This run uses the ASAP7 PDK with modified .lib files. The gates' delay, capacitance and power values were changed, so the results differ from those of the original ASAP7. The other PDK files (.lef, .gds, wire RC) are unchanged.

--- src/rtl/imem_boot_pkg.sv ---
`default_nettype none
// ============================================================================
//  Module   : imem_boot_pkg
//  Brief    : Shared state encoding and address constants for imem_boot_ctrl.
//  Revision : 1.0
// ============================================================================
package imem_boot_pkg;

  typedef enum logic [1:0] {
    ST_LOAD  = 2'd0,
    ST_FLUSH = 2'd1,
    ST_RUN   = 2'd2,
    ST_ERROR = 2'd3
  } boot_state_e;

  localparam int unsigned WORD_SHIFT = 2;

  function automatic int unsigned cnt_width(input int unsigned depth);
    return $clog2(depth + 1);
  endfunction

endpackage : imem_boot_pkg
`default_nettype wire

--- src/rtl/imem_boot_if.sv ---
`default_nettype none
// ============================================================================
//  Module   : imem_boot_if
//  Brief    : Loader word stream (valid/ready) between program source and
//             the boot controller.
//  Revision : 1.0
// ============================================================================
interface imem_boot_if #(
  parameter int DATA_WIDTH = 32
) ();

  logic                  LdValid;
  logic [DATA_WIDTH-1:0] LdData;
  logic                  LdLast;
  logic                  LdReady;

  modport master (
    output LdValid,
    output LdData,
    output LdLast,
    input  LdReady
  );

  modport slave (
    input  LdValid,
    input  LdData,
    input  LdLast,
    output LdReady
  );

endinterface : imem_boot_if
`default_nettype wire

--- src/rtl/imem_boot_checksum.sv ---
`default_nettype none
// ============================================================================
//  Module   : imem_boot_checksum
//  Brief    : XOR accumulator over accepted loader words; used only when
//             IMEM_BOOT_CHECKSUM_EN is defined.
//  Revision : 1.0
// ============================================================================
module imem_boot_checksum #(
  parameter int WIDTH = 32
) (
  input  wire logic             CLK,
  input  wire logic             RST,
  input  wire logic             clr_i,
  input  wire logic             en_i,
  input  wire logic [WIDTH-1:0] din_i,
  output logic      [WIDTH-1:0] acc_o
);

  logic [WIDTH-1:0] acc_q;

  always_ff @(posedge CLK or negedge RST) begin
    if (!RST) begin
      acc_q <= '0;
    end else if (clr_i) begin
      acc_q <= '0;
    end else if (en_i) begin
      acc_q <= acc_q ^ din_i;
    end
  end

  assign acc_o = acc_q;

endmodule : imem_boot_checksum
`default_nettype wire

--- src/rtl/imem_boot_ctrl.sv ---
`default_nettype none
// ============================================================================
//  Module   : imem_boot_ctrl
//  Brief    : Loads a program into instruction memory, then clears the PC and
//             releases fetch. Optional checksum via IMEM_BOOT_CHECKSUM_EN.
//  Revision : 1.0
// ============================================================================
module imem_boot_ctrl
  import imem_boot_pkg::*;
#(
  parameter int ADDR_WIDTH = 32,
  parameter int DATA_WIDTH = 32,
  parameter int DEPTH      = 100
) (
  input  wire logic                  CLK,
  input  wire logic                  RST,
  imem_boot_if.slave                 ld,
  input  wire logic                  BootReq,
  input  wire logic                  FetchStallReq,
  output logic                       PCEnF,
  output logic                       PCResetF,
  output logic                       IMemWE,
  output logic      [ADDR_WIDTH-1:0] IMemWA,
  output logic      [DATA_WIDTH-1:0] IMemWD,
  output logic                       BootDone,
`ifdef IMEM_BOOT_CHECKSUM_EN
  input  wire logic [DATA_WIDTH-1:0] ExpChecksum,
  output logic      [DATA_WIDTH-1:0] LdChecksum,
`endif
  output logic                       LdError
);

  localparam int CNT_W = cnt_width(DEPTH);
  localparam logic [CNT_W-1:0] CNT_FULL = CNT_W'(DEPTH);

  boot_state_e           state_q;
  logic [CNT_W-1:0]      wcnt_q;
  logic                  we_q;
  logic [ADDR_WIDTH-1:0] wa_q;
  logic [DATA_WIDTH-1:0] wd_q;

  logic                  ld_ready_w;
  logic                  take_w;
  logic                  full_w;
  logic                  write_w;
  logic                  overflow_w;
  logic                  sum_ok_w;
  logic [ADDR_WIDTH-1:0] wa_d;

  assign ld_ready_w = (state_q == ST_LOAD) && !BootReq;
  assign take_w     = ld.LdValid && ld_ready_w;
  assign full_w     = (wcnt_q == CNT_FULL);
  assign write_w    = take_w && !full_w;
  assign overflow_w = take_w && full_w;
  assign wa_d       = ADDR_WIDTH'(wcnt_q) << WORD_SHIFT;

`ifdef IMEM_BOOT_CHECKSUM_EN
  logic [DATA_WIDTH-1:0] cks_w;

  // BootReq is the only way into LOAD after reset, so it doubles as the clear.
  imem_boot_checksum #(
    .WIDTH (DATA_WIDTH)
  ) u_checksum (
    .CLK   (CLK),
    .RST   (RST),
    .clr_i (BootReq),
    .en_i  (write_w),
    .din_i (ld.LdData),
    .acc_o (cks_w)
  );

  assign sum_ok_w   = ((cks_w ^ ld.LdData) == ExpChecksum);
  assign LdChecksum = cks_w;
`else
  assign sum_ok_w   = 1'b1;
`endif

  always_ff @(posedge CLK or negedge RST) begin
    if (!RST) begin
      state_q <= ST_LOAD;
      wcnt_q  <= '0;
      we_q    <= 1'b0;
      wa_q    <= '0;
      wd_q    <= '0;
    end else begin
      we_q <= write_w;
      if (write_w) begin
        wa_q <= wa_d;
        wd_q <= ld.LdData;
      end

      if (BootReq) begin
        state_q <= ST_LOAD;
        wcnt_q  <= '0;
      end else begin
        unique case (state_q)
          ST_LOAD: begin
            if (overflow_w) begin
              state_q <= ST_ERROR;
            end else if (write_w) begin
              wcnt_q <= wcnt_q + 1'b1;
              // A failed checksum still lets the last word land in memory.
              if (ld.LdLast) begin
                state_q <= sum_ok_w ? ST_FLUSH : ST_ERROR;
              end
            end
          end
          ST_FLUSH: state_q <= ST_RUN;
          ST_RUN:   state_q <= ST_RUN;
          ST_ERROR: state_q <= ST_ERROR;
          default:  state_q <= ST_LOAD;
        endcase
      end
    end
  end

  assign ld.LdReady = ld_ready_w;
  assign PCResetF   = (state_q == ST_FLUSH);
  assign PCEnF      = (state_q == ST_FLUSH) || ((state_q == ST_RUN) && !FetchStallReq);
  assign BootDone   = (state_q == ST_RUN);
  assign LdError    = (state_q == ST_ERROR);
  assign IMemWE     = we_q;
  assign IMemWA     = wa_q;
  assign IMemWD     = wd_q;

endmodule : imem_boot_ctrl
`default_nettype wire

--- src/flat_wrapper.sv ---
// flat-port wrapper written by rule: the top's interface ports become plain ports
module imem_boot_ctrl_flat import imem_boot_pkg::*;
#(
  parameter int ADDR_WIDTH = 32,
  parameter int DATA_WIDTH = 32,
  parameter int DEPTH      = 100
)
  (CLK, RST, BootReq, FetchStallReq, PCEnF, PCResetF, IMemWE, IMemWA, IMemWD, BootDone, LdError, ld_LdValid, ld_LdData, ld_LdLast, ld_LdReady);
  imem_boot_if #(.DATA_WIDTH(DATA_WIDTH)) ld_i ();
  input  wire logic CLK;
  input  wire logic RST;
  input  wire logic BootReq;
  input  wire logic FetchStallReq;
  output logic PCEnF;
  output logic PCResetF;
  output logic IMemWE;
  output logic      [ADDR_WIDTH-1:0] IMemWA;
  output logic      [DATA_WIDTH-1:0] IMemWD;
  output logic BootDone;
  output logic LdError;
  input wire logic [$bits(ld_i.LdValid)-1:0] ld_LdValid;
  input wire logic [$bits(ld_i.LdData)-1:0] ld_LdData;
  input wire logic [$bits(ld_i.LdLast)-1:0] ld_LdLast;
  output wire logic [$bits(ld_i.LdReady)-1:0] ld_LdReady;
  assign ld_i.LdValid = ld_LdValid;
  assign ld_i.LdData = ld_LdData;
  assign ld_i.LdLast = ld_LdLast;
  assign ld_LdReady = ld_i.LdReady;
  imem_boot_ctrl #(.ADDR_WIDTH(ADDR_WIDTH), .DATA_WIDTH(DATA_WIDTH), .DEPTH(DEPTH)) u_core (.CLK(CLK), .RST(RST), .ld(ld_i), .BootReq(BootReq), .FetchStallReq(FetchStallReq), .PCEnF(PCEnF), .PCResetF(PCResetF), .IMemWE(IMemWE), .IMemWA(IMemWA), .IMemWD(IMemWD), .BootDone(BootDone), .LdError(LdError));
endmodule
--- config.mk ---
export PLATFORM = asap7
export DESIGN_NAME = imem_boot_ctrl_flat
export DESIGN_NICKNAME = d
export VERILOG_FILES = /design/src/rtl/imem_boot_pkg.sv /design/src/rtl/imem_boot_if.sv /design/src/rtl/imem_boot_checksum.sv /design/src/rtl/imem_boot_ctrl.sv /design/src/flat_wrapper.sv
export SDC_FILE = /design/constraint.sdc
export NUM_CORES = 1
export LEC_CHECK = 0
export ABC_CLOCK_PERIOD_IN_PS = 650
export BUFFER_PORTS_ARGS = -buffer_cell BUFx2_ASAP7_75t_R
export CORE_ASPECT_RATIO = 1.1
export CORE_MARGIN = 3
export CORE_UTILIZATION = 50
export CORNER = WC
export DETAILED_ROUTE_END_ITERATION = 10
export PLACE_DENSITY = 0.83
export SETUP_SLACK_MARGIN = 5.0
export SYNTH_ARGS = -nofsm -noshare
export SYNTH_HDL_FRONTEND = slang
export SYNTH_HIERARCHICAL = 1
export SYNTH_MINIMUM_KEEP_SIZE = 0
export SYNTH_SLANG_ARGS = --single-unit
export WC_NLDM_LIB_FILES = /design/modified/asap7sc7p5t_AO_RVT_SS_nldm_211120.lib /design/modified/asap7sc7p5t_INVBUF_RVT_SS_nldm_220122.lib /design/modified/asap7sc7p5t_OA_RVT_SS_nldm_211120.lib /design/modified/asap7sc7p5t_SIMPLE_RVT_SS_nldm_211120.lib /design/modified/asap7sc7p5t_SEQ_RVT_SS_nldm_220123.lib
--- constraint.sdc ---
# times in ps, capacitances in fF
create_clock -name CLK -period 650 [get_ports CLK]
set_input_delay 130 -clock CLK [delete_from_list [all_inputs] [get_ports CLK]]
set_output_delay 130 -clock CLK [all_outputs]
set_load 1 [all_outputs]
--- asap7_excerpts/config.mk ---
# Excerpt of asap7/config.mk
# The design's config.mk overrides what is set with ?=.
export DONT_USE_CELLS          = *x1p*_ASAP7* *xp*_ASAP7*
export DONT_USE_CELLS          += SDF* ICG*
export PLACE_DENSITY ?= 0.60
export MIN_ROUTING_LAYER       ?= M2
export MIN_CLK_ROUTING_LAYER   ?= M4
export MAX_ROUTING_LAYER       ?= M7
--- asap7_excerpts/tech.lef ---
# Excerpt of asap7/lef/asap7_tech_1x_201209.lef
LAYER M1
  TYPE ROUTING ;
  DIRECTION VERTICAL ;
  PITCH 0.036 ;
  WIDTH 0.018 ;
END M1
LAYER M2
  TYPE ROUTING ;
  DIRECTION HORIZONTAL ;
  WIDTH 0.018 ;
  PITCH 0.045 0.036 ;
END M2
LAYER M3
  TYPE ROUTING ;
  DIRECTION VERTICAL ;
  PITCH 0.036 ;
  WIDTH 0.018 ;
END M3
LAYER M4
  TYPE ROUTING ;
  DIRECTION HORIZONTAL ;
  PITCH 0.048 ;
  WIDTH 0.024 ;
END M4
LAYER M5
  TYPE ROUTING ;
  DIRECTION VERTICAL ;
  PITCH 0.048 ;
  WIDTH 0.024 ;
END M5
LAYER M6
  TYPE ROUTING ;
  DIRECTION HORIZONTAL ;
  PITCH 0.064 ;
  WIDTH 0.032 ;
END M6
LAYER M7
  TYPE ROUTING ;
  DIRECTION VERTICAL ;
  PITCH 0.064 ;
  WIDTH 0.032 ;
  TYPE ROUTING ;
  DIRECTION VERTICAL ;
END M7
# Excerpt of asap7/lef/asap7sc7p5t_28_R_1x_220121a.lef
SITE asap7sc7p5t
  CLASS CORE ;
  SIZE 0.054 BY 0.270 ;
END asap7sc7p5t
--- asap7_excerpts/setRC.tcl ---
# Excerpt of asap7/setRC.tcl
# kohm/um and fF/um, for estimates until the routed wires are extracted.
set_layer_rc -layer M2 -resistance 4.62311E-02 -capacitance 1.84542E-01
set_layer_rc -layer M3 -resistance 3.63251E-02 -capacitance 1.53955E-01
set_layer_rc -layer M4 -resistance 2.03083E-02 -capacitance 1.89434E-01
set_layer_rc -layer M5 -resistance 1.93005E-02 -capacitance 1.71593E-01
set_layer_rc -layer M6 -resistance 1.18619E-02 -capacitance 1.76146E-01
set_layer_rc -layer M7 -resistance 1.25311E-02 -capacitance 1.47030E-01
set_wire_rc -signal -resistance 3.23151E-02 -capacitance 1.73323E-01
set_wire_rc -clock -resistance 5.13971E-02 -capacitance 1.44549E-01
--- asap7_excerpts/modified/cells.lib ---
/* modified .lib (not the original values) */
/* Excerpt of the modified library that the flow read. It holds, for a selection of cell families,
   the type with the most total area after synthesis. Some cells of the worst setup path after
   layout are included. Delay tables are given for some arcs of that path, cut to the rows and
   columns near its slews and loads. Of an arc's conditions, only those that set its delay on the
   path are kept. The other tables are samples, cut to their first index points. All files have the
   units and conditions of the first. Everything else is left out. */
/* /design/modified/asap7sc7p5t_AO_RVT_SS_nldm_211120.lib (modified) */
library (asap7sc7p5t_AO_RVT_SS_nldm_211120) {
  delay_model : table_lookup;
  capacitive_load_unit (1,ff);
  leakage_power_unit : "1pW";
  time_unit : "1ps";
  voltage_unit : "1V";
  nom_voltage : 0.63;
  lu_table_template (delay_template_7x7_x1) {
    variable_1 : input_net_transition;
    variable_2 : total_output_net_capacitance;
  }
  power_lut_template (power_template_7x7_x1) {
    variable_1 : input_transition_time;
    variable_2 : total_output_net_capacitance;
  }
  cell (AO211x2_ASAP7_75t_R) {
    area : 0.23328;
    leakage_power () {
      value : 1809.93;
    }
    pin (Y) {
      direction : output;
      function : "(A1 * A2) + (B) + (C)";
      internal_power () {
        related_pin : "C";
        when : "(!A1 * !A2 * !B)";
        rise_power (power_template_7x7_x1) {
          index_1 ("5, 10, 20");
          index_2 ("1.44, 2.88, 5.76");
          values ( \
            "0.135069, 0.141244, 0.147661", \
            "0.130521, 0.136784, 0.143107", \
            "0.124127, 0.129874, 0.13561" \
          );
        }
      }
    }
    pin (A1) {
      direction : input;
      capacitance : 1.00382;
      rise_capacitance : 0.993034;
      fall_capacitance : 1.00382;
    }
    pin (A2) {
      direction : input;
      capacitance : 0.944834;
      rise_capacitance : 0.939467;
      fall_capacitance : 0.944834;
    }
    pin (B) {
      direction : input;
      capacitance : 0.913922;
      rise_capacitance : 0.90382;
      fall_capacitance : 0.913922;
    }
    pin (C) {
      direction : input;
      capacitance : 0.961198;
      rise_capacitance : 0.961198;
      fall_capacitance : 0.958738;
    }
  }
  cell (AO21x1_ASAP7_75t_R) {
    area : 0.08748;
    pin (Y) {
      direction : output;
      function : "(A1 * A2) + (B)";
      timing () {
        related_pin : "B";
        timing_sense : positive_unate;
        timing_type : combinational;
        when : "(!A1 * A2)";
        cell_fall (delay_template_7x7_x1) {
          index_1 ("10, 20");
          index_2 ("0.72, 1.44, 2.88");
          values ( \
            "54.0438, 61.7156, 74.8856", \
            "57.9352, 65.6261, 78.7962" \
          );
        }
      }
    }
    pin (A1) {
      direction : input;
      capacitance : 0.612262;
      rise_capacitance : 0.612262;
      fall_capacitance : 0.603401;
    }
    pin (A2) {
      direction : input;
      capacitance : 0.62862;
      rise_capacitance : 0.628337;
      fall_capacitance : 0.62862;
    }
    pin (B) {
      direction : input;
      capacitance : 0.629678;
      rise_capacitance : 0.625156;
      fall_capacitance : 0.629678;
    }
  }
}
/* /design/modified/asap7sc7p5t_INVBUF_RVT_SS_nldm_220122.lib (modified) */
library (asap7sc7p5t_INVBUF_RVT_SS_nldm_211120) {
  lu_table_template (delay_template_7x7_x1) {
    variable_1 : input_net_transition;
    variable_2 : total_output_net_capacitance;
  }
  cell (BUFx2_ASAP7_75t_R) {
    area : 0.0729;
    leakage_power () {
      value : 1150.4;
    }
    pin (Y) {
      direction : output;
      function : "A";
    }
    pin (A) {
      direction : input;
      capacitance : 0.43559;
      rise_capacitance : 0.43559;
      fall_capacitance : 0.435482;
    }
  }
  cell (BUFx3_ASAP7_75t_R) {
    area : 0.08748;
    pin (Y) {
      direction : output;
      function : "A";
      timing () {
        related_pin : "A";
        timing_sense : positive_unate;
        timing_type : combinational;
        cell_fall (delay_template_7x7_x1) {
          index_1 ("10, 20, 40, 80");
          index_2 ("1.44, 2.88");
          values ( \
            "38.5907, 43.535", \
            "43.9261, 48.8754", \
            "54.0772, 58.9888", \
            "69.5455, 74.9281" \
          );
        }
      }
    }
    pin (A) {
      direction : input;
      capacitance : 0.505428;
      rise_capacitance : 0.505384;
      fall_capacitance : 0.505428;
    }
  }
  cell (INVx1_ASAP7_75t_R) {
    area : 0.04374;
    leakage_power () {
      value : 282.863;
    }
    pin (Y) {
      direction : output;
      function : "!A";
      timing () {
        related_pin : "A";
        timing_sense : negative_unate;
        timing_type : combinational;
        cell_rise (delay_template_7x7_x1) {
          index_1 ("5, 10");
          index_2 ("0.72, 1.44, 2.88");
          values ( \
            "12.8175, 18.8641, 30.8035", \
            "15.1001, 21.1884, 33.1415" \
          );
        }
      }
    }
    pin (A) {
      direction : input;
      capacitance : 0.659793;
      rise_capacitance : 0.659793;
      fall_capacitance : 0.659048;
    }
  }
}
/* /design/modified/asap7sc7p5t_OA_RVT_SS_nldm_211120.lib (modified) */
library (asap7sc7p5t_OA_RVT_SS_nldm_211120) {
  lu_table_template (delay_template_7x7_x1) {
    variable_1 : input_net_transition;
    variable_2 : total_output_net_capacitance;
  }
  power_lut_template (power_template_7x7_x1) {
    variable_1 : input_transition_time;
    variable_2 : total_output_net_capacitance;
  }
  cell (OA21x2_ASAP7_75t_R) {
    area : 0.10206;
    leakage_power () {
      value : 1472.45;
    }
    pin (Y) {
      direction : output;
      function : "(A1 * B) + (A2 * B)";
      timing () {
        related_pin : "A1";
        timing_sense : positive_unate;
        timing_type : combinational;
        cell_rise (delay_template_7x7_x1) {
          index_1 ("5, 10, 20");
          index_2 ("1.44, 2.88");
          values ( \
            "33.821, 40.3194", \
            "35.5358, 42.0432", \
            "39.4024, 45.8788" \
          );
        }
      }
      internal_power () {
        related_pin : "B";
        when : "(!A1 * A2)";
        rise_power (power_template_7x7_x1) {
          index_1 ("5, 10, 20");
          index_2 ("1.44, 2.88");
          values ( \
            "0.166561, 0.173878", \
            "0.164231, 0.17129", \
            "0.160295, 0.166687" \
          );
        }
      }
    }
    pin (A1) {
      direction : input;
      capacitance : 0.564306;
      rise_capacitance : 0.559164;
      fall_capacitance : 0.564306;
    }
    pin (A2) {
      direction : input;
      capacitance : 0.597216;
      rise_capacitance : 0.597216;
      fall_capacitance : 0.59636;
    }
    pin (B) {
      direction : input;
      capacitance : 0.584769;
      rise_capacitance : 0.584769;
      fall_capacitance : 0.578102;
    }
  }
}
/* /design/modified/asap7sc7p5t_SIMPLE_RVT_SS_nldm_211120.lib (modified) */
library (asap7sc7p5t_SIMPLE_RVT_SS_nldm_211120) {
  lu_table_template (delay_template_7x7_x1) {
    variable_1 : input_net_transition;
    variable_2 : total_output_net_capacitance;
  }
  cell (AND2x2_ASAP7_75t_R) {
    area : 0.08748;
    pin (Y) {
      direction : output;
      function : "(A * B)";
      timing () {
        related_pin : "A";
        timing_sense : positive_unate;
        timing_type : combinational;
        cell_fall (delay_template_7x7_x1) {
          index_1 ("10, 20, 40");
          index_2 ("1.44, 2.88");
          values ( \
            "35.124, 40.4332", \
            "39.0919, 44.4137", \
            "47.3888, 52.6906" \
          );
        }
      }
    }
    pin (A) {
      direction : input;
      capacitance : 0.554895;
      rise_capacitance : 0.554895;
      fall_capacitance : 0.542071;
    }
    pin (B) {
      direction : input;
      capacitance : 0.608081;
      rise_capacitance : 0.607461;
      fall_capacitance : 0.608081;
    }
  }
  cell (AND3x1_ASAP7_75t_R) {
    area : 0.08748;
    leakage_power () {
      value : 723.744;
    }
    pin (Y) {
      direction : output;
      function : "(A * B * C)";
    }
    pin (A) {
      direction : input;
      capacitance : 0.680348;
      rise_capacitance : 0.678337;
      fall_capacitance : 0.680348;
    }
    pin (B) {
      direction : input;
      capacitance : 0.633805;
      rise_capacitance : 0.633805;
      fall_capacitance : 0.62246;
    }
    pin (C) {
      direction : input;
      capacitance : 0.632825;
      rise_capacitance : 0.632825;
      fall_capacitance : 0.619288;
    }
  }
  cell (NAND2x1_ASAP7_75t_R) {
    area : 0.08748;
    leakage_power () {
      value : 581.343;
    }
    pin (Y) {
      direction : output;
      function : "(!A) + (!B)";
      timing () {
        related_pin : "A";
        timing_sense : negative_unate;
        timing_type : combinational;
        cell_rise (delay_template_7x7_x1) {
          index_1 ("5, 10, 20");
          index_2 ("0.72, 1.44, 2.88");
          values ( \
            "14.1904, 18.69, 27.4996", \
            "15.7491, 20.2874, 29.1335", \
            "19.1029, 23.6136, 32.46" \
          );
        }
      }
    }
    pin (A) {
      direction : input;
      capacitance : 0.961895;
      rise_capacitance : 0.961895;
      fall_capacitance : 0.928117;
    }
    pin (B) {
      direction : input;
      capacitance : 0.961422;
      rise_capacitance : 0.961326;
      fall_capacitance : 0.961422;
    }
  }
  cell (NOR2x1_ASAP7_75t_R) {
    area : 0.08748;
    leakage_power () {
      value : 500.436;
    }
    pin (Y) {
      direction : output;
      function : "(!A * !B)";
      timing () {
        related_pin : "A";
        timing_sense : negative_unate;
        timing_type : combinational;
        cell_rise (delay_template_7x7_x1) {
          index_1 ("5, 10, 20");
          index_2 ("0.72, 1.44, 2.88");
          values ( \
            "16.3153, 21.7559, 32.5184", \
            "18.2249, 23.7058, 34.5125", \
            "21.5306, 27.0525, 37.925" \
          );
        }
      }
    }
    pin (A) {
      direction : input;
      capacitance : 1.16585;
      rise_capacitance : 1.13223;
      fall_capacitance : 1.16585;
    }
    pin (B) {
      direction : input;
      capacitance : 1.18501;
      rise_capacitance : 1.18501;
      fall_capacitance : 1.18287;
    }
  }
  cell (OR4x1_ASAP7_75t_R) {
    area : 0.10206;
    leakage_power () {
      value : 464.828;
    }
    pin (Y) {
      direction : output;
      function : "(A) + (B) + (C) + (D)";
      timing () {
        related_pin : "A";
        timing_sense : positive_unate;
        timing_type : combinational;
        cell_rise (delay_template_7x7_x1) {
          index_1 ("5, 10");
          index_2 ("0.72, 1.44");
          values ( \
            "26.2932, 32.949", \
            "28.8491, 35.5062" \
          );
        }
      }
    }
    pin (A) {
      direction : input;
      capacitance : 0.498589;
      rise_capacitance : 0.498589;
      fall_capacitance : 0.496053;
    }
    pin (B) {
      direction : input;
      capacitance : 0.458892;
      rise_capacitance : 0.453133;
      fall_capacitance : 0.458892;
    }
    pin (C) {
      direction : input;
      capacitance : 0.455268;
      rise_capacitance : 0.448152;
      fall_capacitance : 0.455268;
    }
    pin (D) {
      direction : input;
      capacitance : 0.472451;
      rise_capacitance : 0.463762;
      fall_capacitance : 0.472451;
    }
  }
  cell (TIEHIx1_ASAP7_75t_R) {
    area : 0.04374;
    leakage_power () {
      value : 0.462693;
    }
    pin (H) {
      direction : output;
      function : "1";
    }
  }
  cell (XNOR2x2_ASAP7_75t_R) {
    area : 0.16038;
    leakage_power () {
      value : 1836.78;
    }
    pin (Y) {
      direction : output;
      function : "(A * B) + (!A * !B)";
      timing () {
        related_pin : "A";
        timing_sense : positive_unate;
        timing_type : combinational;
        when : "B";
        cell_rise (delay_template_7x7_x1) {
          index_1 ("5, 10, 20");
          index_2 ("1.44, 2.88");
          values ( \
            "52.5282, 62.2223", \
            "54.7082, 64.4057", \
            "59.0047, 68.6845" \
          );
        }
      }
    }
    pin (A) {
      direction : input;
      capacitance : 1.05556;
      rise_capacitance : 1.05461;
      fall_capacitance : 1.05556;
    }
    pin (B) {
      direction : input;
      capacitance : 1.00479;
      rise_capacitance : 1.00479;
      fall_capacitance : 0.905168;
    }
  }
}
/* /design/modified/asap7sc7p5t_SEQ_RVT_SS_nldm_220123.lib (modified) */
library (asap7sc7p5t_SEQ_RVT_SS_nldm_220123) {
  lu_table_template (delay_template_7x7) {
    variable_1 : input_net_transition;
    variable_2 : total_output_net_capacitance;
  }
  power_lut_template (passive_power_template_7x1) {
    variable_1 : input_transition_time;
  }
  cell (DFFASRHQNx1_ASAP7_75t_R) {
    area : 0.37908;
    leakage_power () {
      value : 3123.42;
    }
    pin (QN) {
      direction : output;
      function : "IQN";
      timing () {
        related_pin : "CLK";
        timing_sense : non_unate;
        timing_type : rising_edge;
        cell_fall (delay_template_7x7) {
          index_1 ("80, 160");
          index_2 ("1.44, 2.88");
          values ( \
            "146.01, 164.346", \
            "166.218, 184.547" \
          );
        }
      }
    }
    pin (CLK) {
      direction : input;
      capacitance : 0.572856;
      rise_capacitance : 0.572856;
      fall_capacitance : 0.572083;
      internal_power () {
        when : "(!D * !RESETN * !SETN * !QN)";
        rise_power (passive_power_template_7x1) {
          index_1 ("5, 10");
          values ( \
            "0.265335, 0.26337" \
          );
        }
      }
    }
    pin (D) {
      direction : input;
      capacitance : 0.696711;
      rise_capacitance : 0.696711;
      fall_capacitance : 0.688635;
    }
    pin (RESETN) {
      direction : input;
      capacitance : 0.929313;
      rise_capacitance : 0.929313;
      fall_capacitance : 0.925407;
    }
    pin (SETN) {
      direction : input;
      capacitance : 1.35486;
      rise_capacitance : 1.35486;
      fall_capacitance : 1.35419;
    }
    ff (IQN,IQNN) {
      clear : "!SETN";
      clocked_on : "CLK";
      next_state : "!D";
      preset : "!RESETN";
    }
  }
}
The following results are with the modified .lib, not the original.
# [Cells and area after synthesis, for the excerpt's cell types]
[synth_cells_by_type] cell_type="DFFASRHQNx1" count=49 total_area_um2=18.575
[synth_cells_by_type] cell_type="AO211x2" count=35 total_area_um2=8.165
[synth_cells_by_type] cell_type="OA21x2" count=40 total_area_um2=4.082
[synth_cells_by_type] cell_type="BUFx2" count=32 total_area_um2=2.333
[synth_cells_by_type] cell_type="INVx1" count=51 total_area_um2=2.231
[synth_cells_by_type] cell_type="BUFx3" count=9 total_area_um2=0.787
[synth_cells_by_type] cell_type="AND3x1" count=6 total_area_um2=0.525
[synth_cells_by_type] cell_type="OR4x1" count=5 total_area_um2=0.510
[synth_cells_by_type] cell_type="XNOR2x2" count=3 total_area_um2=0.481
[synth_cells_by_type] cell_type="NAND2x1" count=5 total_area_um2=0.437
[synth_cells_by_type] cell_type="AND2x2" count=4 total_area_um2=0.350
[synth_cells_by_type] cell_type="AO21x1" count=3 total_area_um2=0.262
[synth_cells_by_type] cell_type="NOR2x1" count=3 total_area_um2=0.262
[synth_cells_by_type] cell_type="TIEHIx1" count=1 total_area_um2=0.044
[synth_cells_by_type] cell_type="types not in the excerpt (12)" count=17 total_area_um2=1.866
[synth_cells_by_type] cell_type="total" count=263 total_area_um2=40.911

# [Worst setup path after layout, arc by arc]
# Extracted parasitics: loads include the wires, and delays are computed at the effective capacitance, not at the whole load.
[layout_launch] kind="register to output" launch_clk_at_ps=137.5
[layout_path_arcs] cell_type="DFFASRHQNx1" pins="CLK to QN" edges="rise to fall" input_wire_delay_ps=0.0 input_transition_ps=123.6 fanout=2 load_cap_fF=1.79 arc_delay_ps=161.5
[layout_path_arcs] cell_type="BUFx6f" pins="A to Y" edges="fall to fall" input_wire_delay_ps=0.1 input_transition_ps=63.4 fanout=5 load_cap_fF=4.77 arc_delay_ps=63.9
[layout_path_arcs] cell_type="AND2x2" pins="A to Y" edges="fall to fall" input_wire_delay_ps=0.8 input_transition_ps=26.0 fanout=2 load_cap_fF=1.31 arc_delay_ps=41.1
[layout_path_arcs] cell_type="AO21x1" pins="B to Y" edges="fall to fall" input_wire_delay_ps=0.1 input_transition_ps=16.5 fanout=1 load_cap_fF=0.55 arc_delay_ps=54.8
[layout_path_arcs] cell_type="BUFx3" pins="A to Y" edges="fall to fall" input_wire_delay_ps=0.0 input_transition_ps=22.2 fanout=1 load_cap_fF=1.46 arc_delay_ps=45.1
[layout_path_end] arrival_ps=504.9 required_ps=520.0 slack_ps=15.1

The following results are with the modified .lib, not the original.
==> run_results.csv <==
group,metric,value,unit
worst_setup_path,crit_cells,4,
worst_setup_path,critical-path-top-delay-family,"flip-flops",
sta,grt_setup_unrepaired,"yes",
layout,final_nets,436,
detailed_routing,wl_m3,438,µm
clock_network,ctsLongestPathBuffers,2,
synth,synth_area_leaders,"DFFASRHQNx1 (45%), AO211x2 (20%), OA21x2 (10%)",
worst_setup_path,crit_path_start,"u_core/state_q[1]",
worst_setup_path,slowest_stage,"DFFASRHQNx1",
worst_setup_path,crit_arrival,505,ps
layout,layoutNonFillerInstCount,467,
detailed_routing,drt_iter0_markers,34,
placed_design,io_buffers,82,
synth,synth_cell_type_count,26,
detailed_routing,vias,2747,
floorplan,top_level_ports,108,
floorplan,die_h,15.5,µm
clock_network,clkSlewWorstSetupHoldPaths,124,ps
status,status,"completed",
global_routing,grt_use_total,0.0524,
floorplan,row_count,34,
placed_design,dp_hpwl,823,µm
sta,finalHoldViolations,0,
synth,yosysWarnings,33,
layout,drive_gt1_frac,0.494,
synth,postSynthCellCount,263,
power_and_ir_drop,power,207,µW
run,cap_violations,0,
clock_network,htreeDepth,2,
global_routing,grt_pass1_vias,2674,
clock_network,clk_latency,137,ps
synth,yosysTopAreaCellShare,0.454,
global_routing,grt_max_degree,39,
min_path,hold_path_class,"primary input to async pin",
layout,n_antenna_cell,0,
clock_network,clock_sinks,49,
global_routing,grt_pass1_wl,1490,µm
detailed_routing,drt-m2-wl,277,µm
placed_design,dp.cells,455,
clock_network,cts_hold_buf,0,
synth,ys_ff_latch,49,
worst_setup_path,path_buf_inv,2,
sta,finalCritPeriodShare,0.977,
sta,maxSlewHeadroom,0.240,
worst_setup_path,crit_fanout,5,
clock_network,cts_buffers,5,
worst_setup_path,reg2reg_slack,30,ps
worst_setup_path,r2r_start,"u_core/state_q[1]",
sta,finalMaxSlewViolations,0,
global_routing,grt.overflow.total,0,
layout,multi_input_area,16.5,µm²
power_and_ir_drop,vdd_drop_max,1.15,mV
worst_setup_path,path_cells,"BUFx6f -> AND2x2 -> AO21x1 -> BUFx3",
worst_setup_path,crit_required,520,ps
floorplan,start_util,0.519,
sta,tightestPinTransition,243,ps
layout,fin_util,0.649,
detailed_routing,drc,0,
clock_network,cts-root-buf,"BUFx2",
detailed_routing,ant_nets,0,
layout,final.fill_count,416,
sta,fmax,1580,MHz
detailed_routing,wl,987,µm
worst_setup_path,cp-end-kind,"output port",
detailed_routing,dr.pass1.iters,3,
synth,synthesis.area,40.9,µm²
worst_setup_path,max_stage_delay,161,ps
synth,yosys.area.top_type,"DFFASRHQNx1",
sta,setup_viol,0,
worst_setup_path,r2r-end,"u_core/IMemWD[22]",
detailed_routing,avgRoutedWirePerCell,2.11,µm
clock_network,tritoncts,"built",
sta,min_period,635,ps
detailed_routing,dr_wl_m4,128,µm
worst_setup_path,critPathLaunchType,"flip-flop",
sta,fin_skew,17.1,ps
floorplan,die_w,14.6,µm
worst_setup_path,reg2reg_depth,6,
floorplan,core_area,78.8,µm²
power_and_ir_drop,p_leak,0.310,µW
layout,layout.area.seq,18.6,µm²
power_and_ir_drop,power.density,4050,nW/µm²
worst_setup_path,criticalPathCategory,"flip-flop to output port",
placed_design,gp_congestion,0.530,
layout,area_growth,25.1,%
floorplan,dieArea,226,µm²
detailed_routing,via_per_inst,5.88,
synth,avgSynthCellArea,0.156,µm²
synth,seq_area_frac_synth,0.454,
[sequential cells by signal, summed over array words and instances (netlist names)]
signal,cells
u_core/IMemWA,7
u_core/IMemWD,32
u_core/IMemWE,1
u_core/state_q,2
u_core/wcnt_q,7
[worst max path at each step]
stage / endpoint / slack (ps)
2_1_floorplan: u_core/IMemWA[3] / 61
3_3_place_gp: u_core/IMemWA[5] / 74
3_5_place_dp: u_core/IMemWD[8] / 64
4_1_cts: PCEnF / 9
5_1_grt: PCEnF / -13
6_report: PCEnF / 15
[power breakdown]
group | switching, µW | internal (µW) | total [µW]
Sequential | 3.87 | 92.3 | 96.3
Combinational | 28.4 | 39.6 | 68.1
Clock | 27.3 | 15.5 | 42.8
Total | 59.6 | 147 | 207
[what timing repair did]
| item | 4_1_cts | 5_1_grt |
|---|---|---|
| resized for setup | 2 | 5 |
| setup buffers | 3 | 1 |
| pin swaps | 0 | 0 |
| setup endpoints to repair | 2 | 14 |
[stage by stage]
step,hold slack [ps],setup slack [ps],setup TNS (ps),area [µm²]
2_1_floorplan,93.6,61.3,0,44.1
3_3_place_gp,128,73.6,0,50.0
3_5_place_dp,128,64.5,0,50.0
4_1_cts,15.9,8.93,0,51.0
5_1_grt,5.41,-13.4,-13.4,51.2
6_report,17.0,15.1,0,51.2
[synth_stat cells]
library cell and n:
NOR2x1 3, TIELOx1 1, AND2x2 4, AOI21x1 1, OR4x1 5, AND4x1 1
BUFx2 32, OA21x2 40, AO211x2 35, BUFx3 9, DFFASRHQNx1 49, NAND2x1 5
OA211x2 2, AND4x2 1, BUFx4f 1, TIEHIx1 1, AND3x1 6, INVx1 51
XNOR2x2 3, OAI21x1 1, AO21x1 3, OR3x1 2, OR2x2 2, BUFx6f 2
NAND2x2 1, OR5x1 2
[cell type report]
cell class | count | area share
clock buffer | 6 | 0.00883
clock inverter | 2 | 0.00399
inverter | 51 | 0.0439
multi-input combinational | 117 | 0.322
sequential | 49 | 0.363
tap | 68 | 0.0387
tie | 74 | 0.0632
timing repair buffer | 100 | 0.156
[cell families (layout without fill, tap and decap cells)]
kind of cell,after synthesis,after routing,synth area share
and+or+nand+nor,32,32,0.0741
buffers and inverters,95,159,0.141
other,2,74,0.00214
xor gates and xnor gates,3,3,0.0118
AOI/OAI and AO/OA,82,82,0.317
DFF,49,49,0.454
[routing by layer]
| metal | GRT usage | part of all wire |
|---|---|---|
| M7 | 0 | 0 |
| M6 | 0 | 0 |
| M5 | 0.0469 | 0.14 |
| M4 | 0.0258 | 0.13 |
| M3 | 0.0978 | 0.44 |
| M2 | 0.0898 | 0.28 |
[placed cells by master (no fill, tap or decap)]
cell,count
AO21x1,3
AOI21x1,1
AND2x2,4
OAI21x1,1
AND3x1,6
NAND2x2,1
NOR2x1,3
TIEHIx1,49
XNOR2x2,3
DFFASRHQNx1,49
OA21x2,40
OR5x1,2
BUFx3,14
OA211x2,2
INVx1,50
OR4x1,5
OR2x2,2
INVx5,2
BUFx4,1
TIELOx1,25
AND4x2,1
BUFx4f,1
BUFx2,84
BUFx6f,6
AO211x2,35
OR3x1,2
AND4x1,1
INVx2,1
NAND2x1,5
Note: power is estimated with default switching activity, not from simulation.
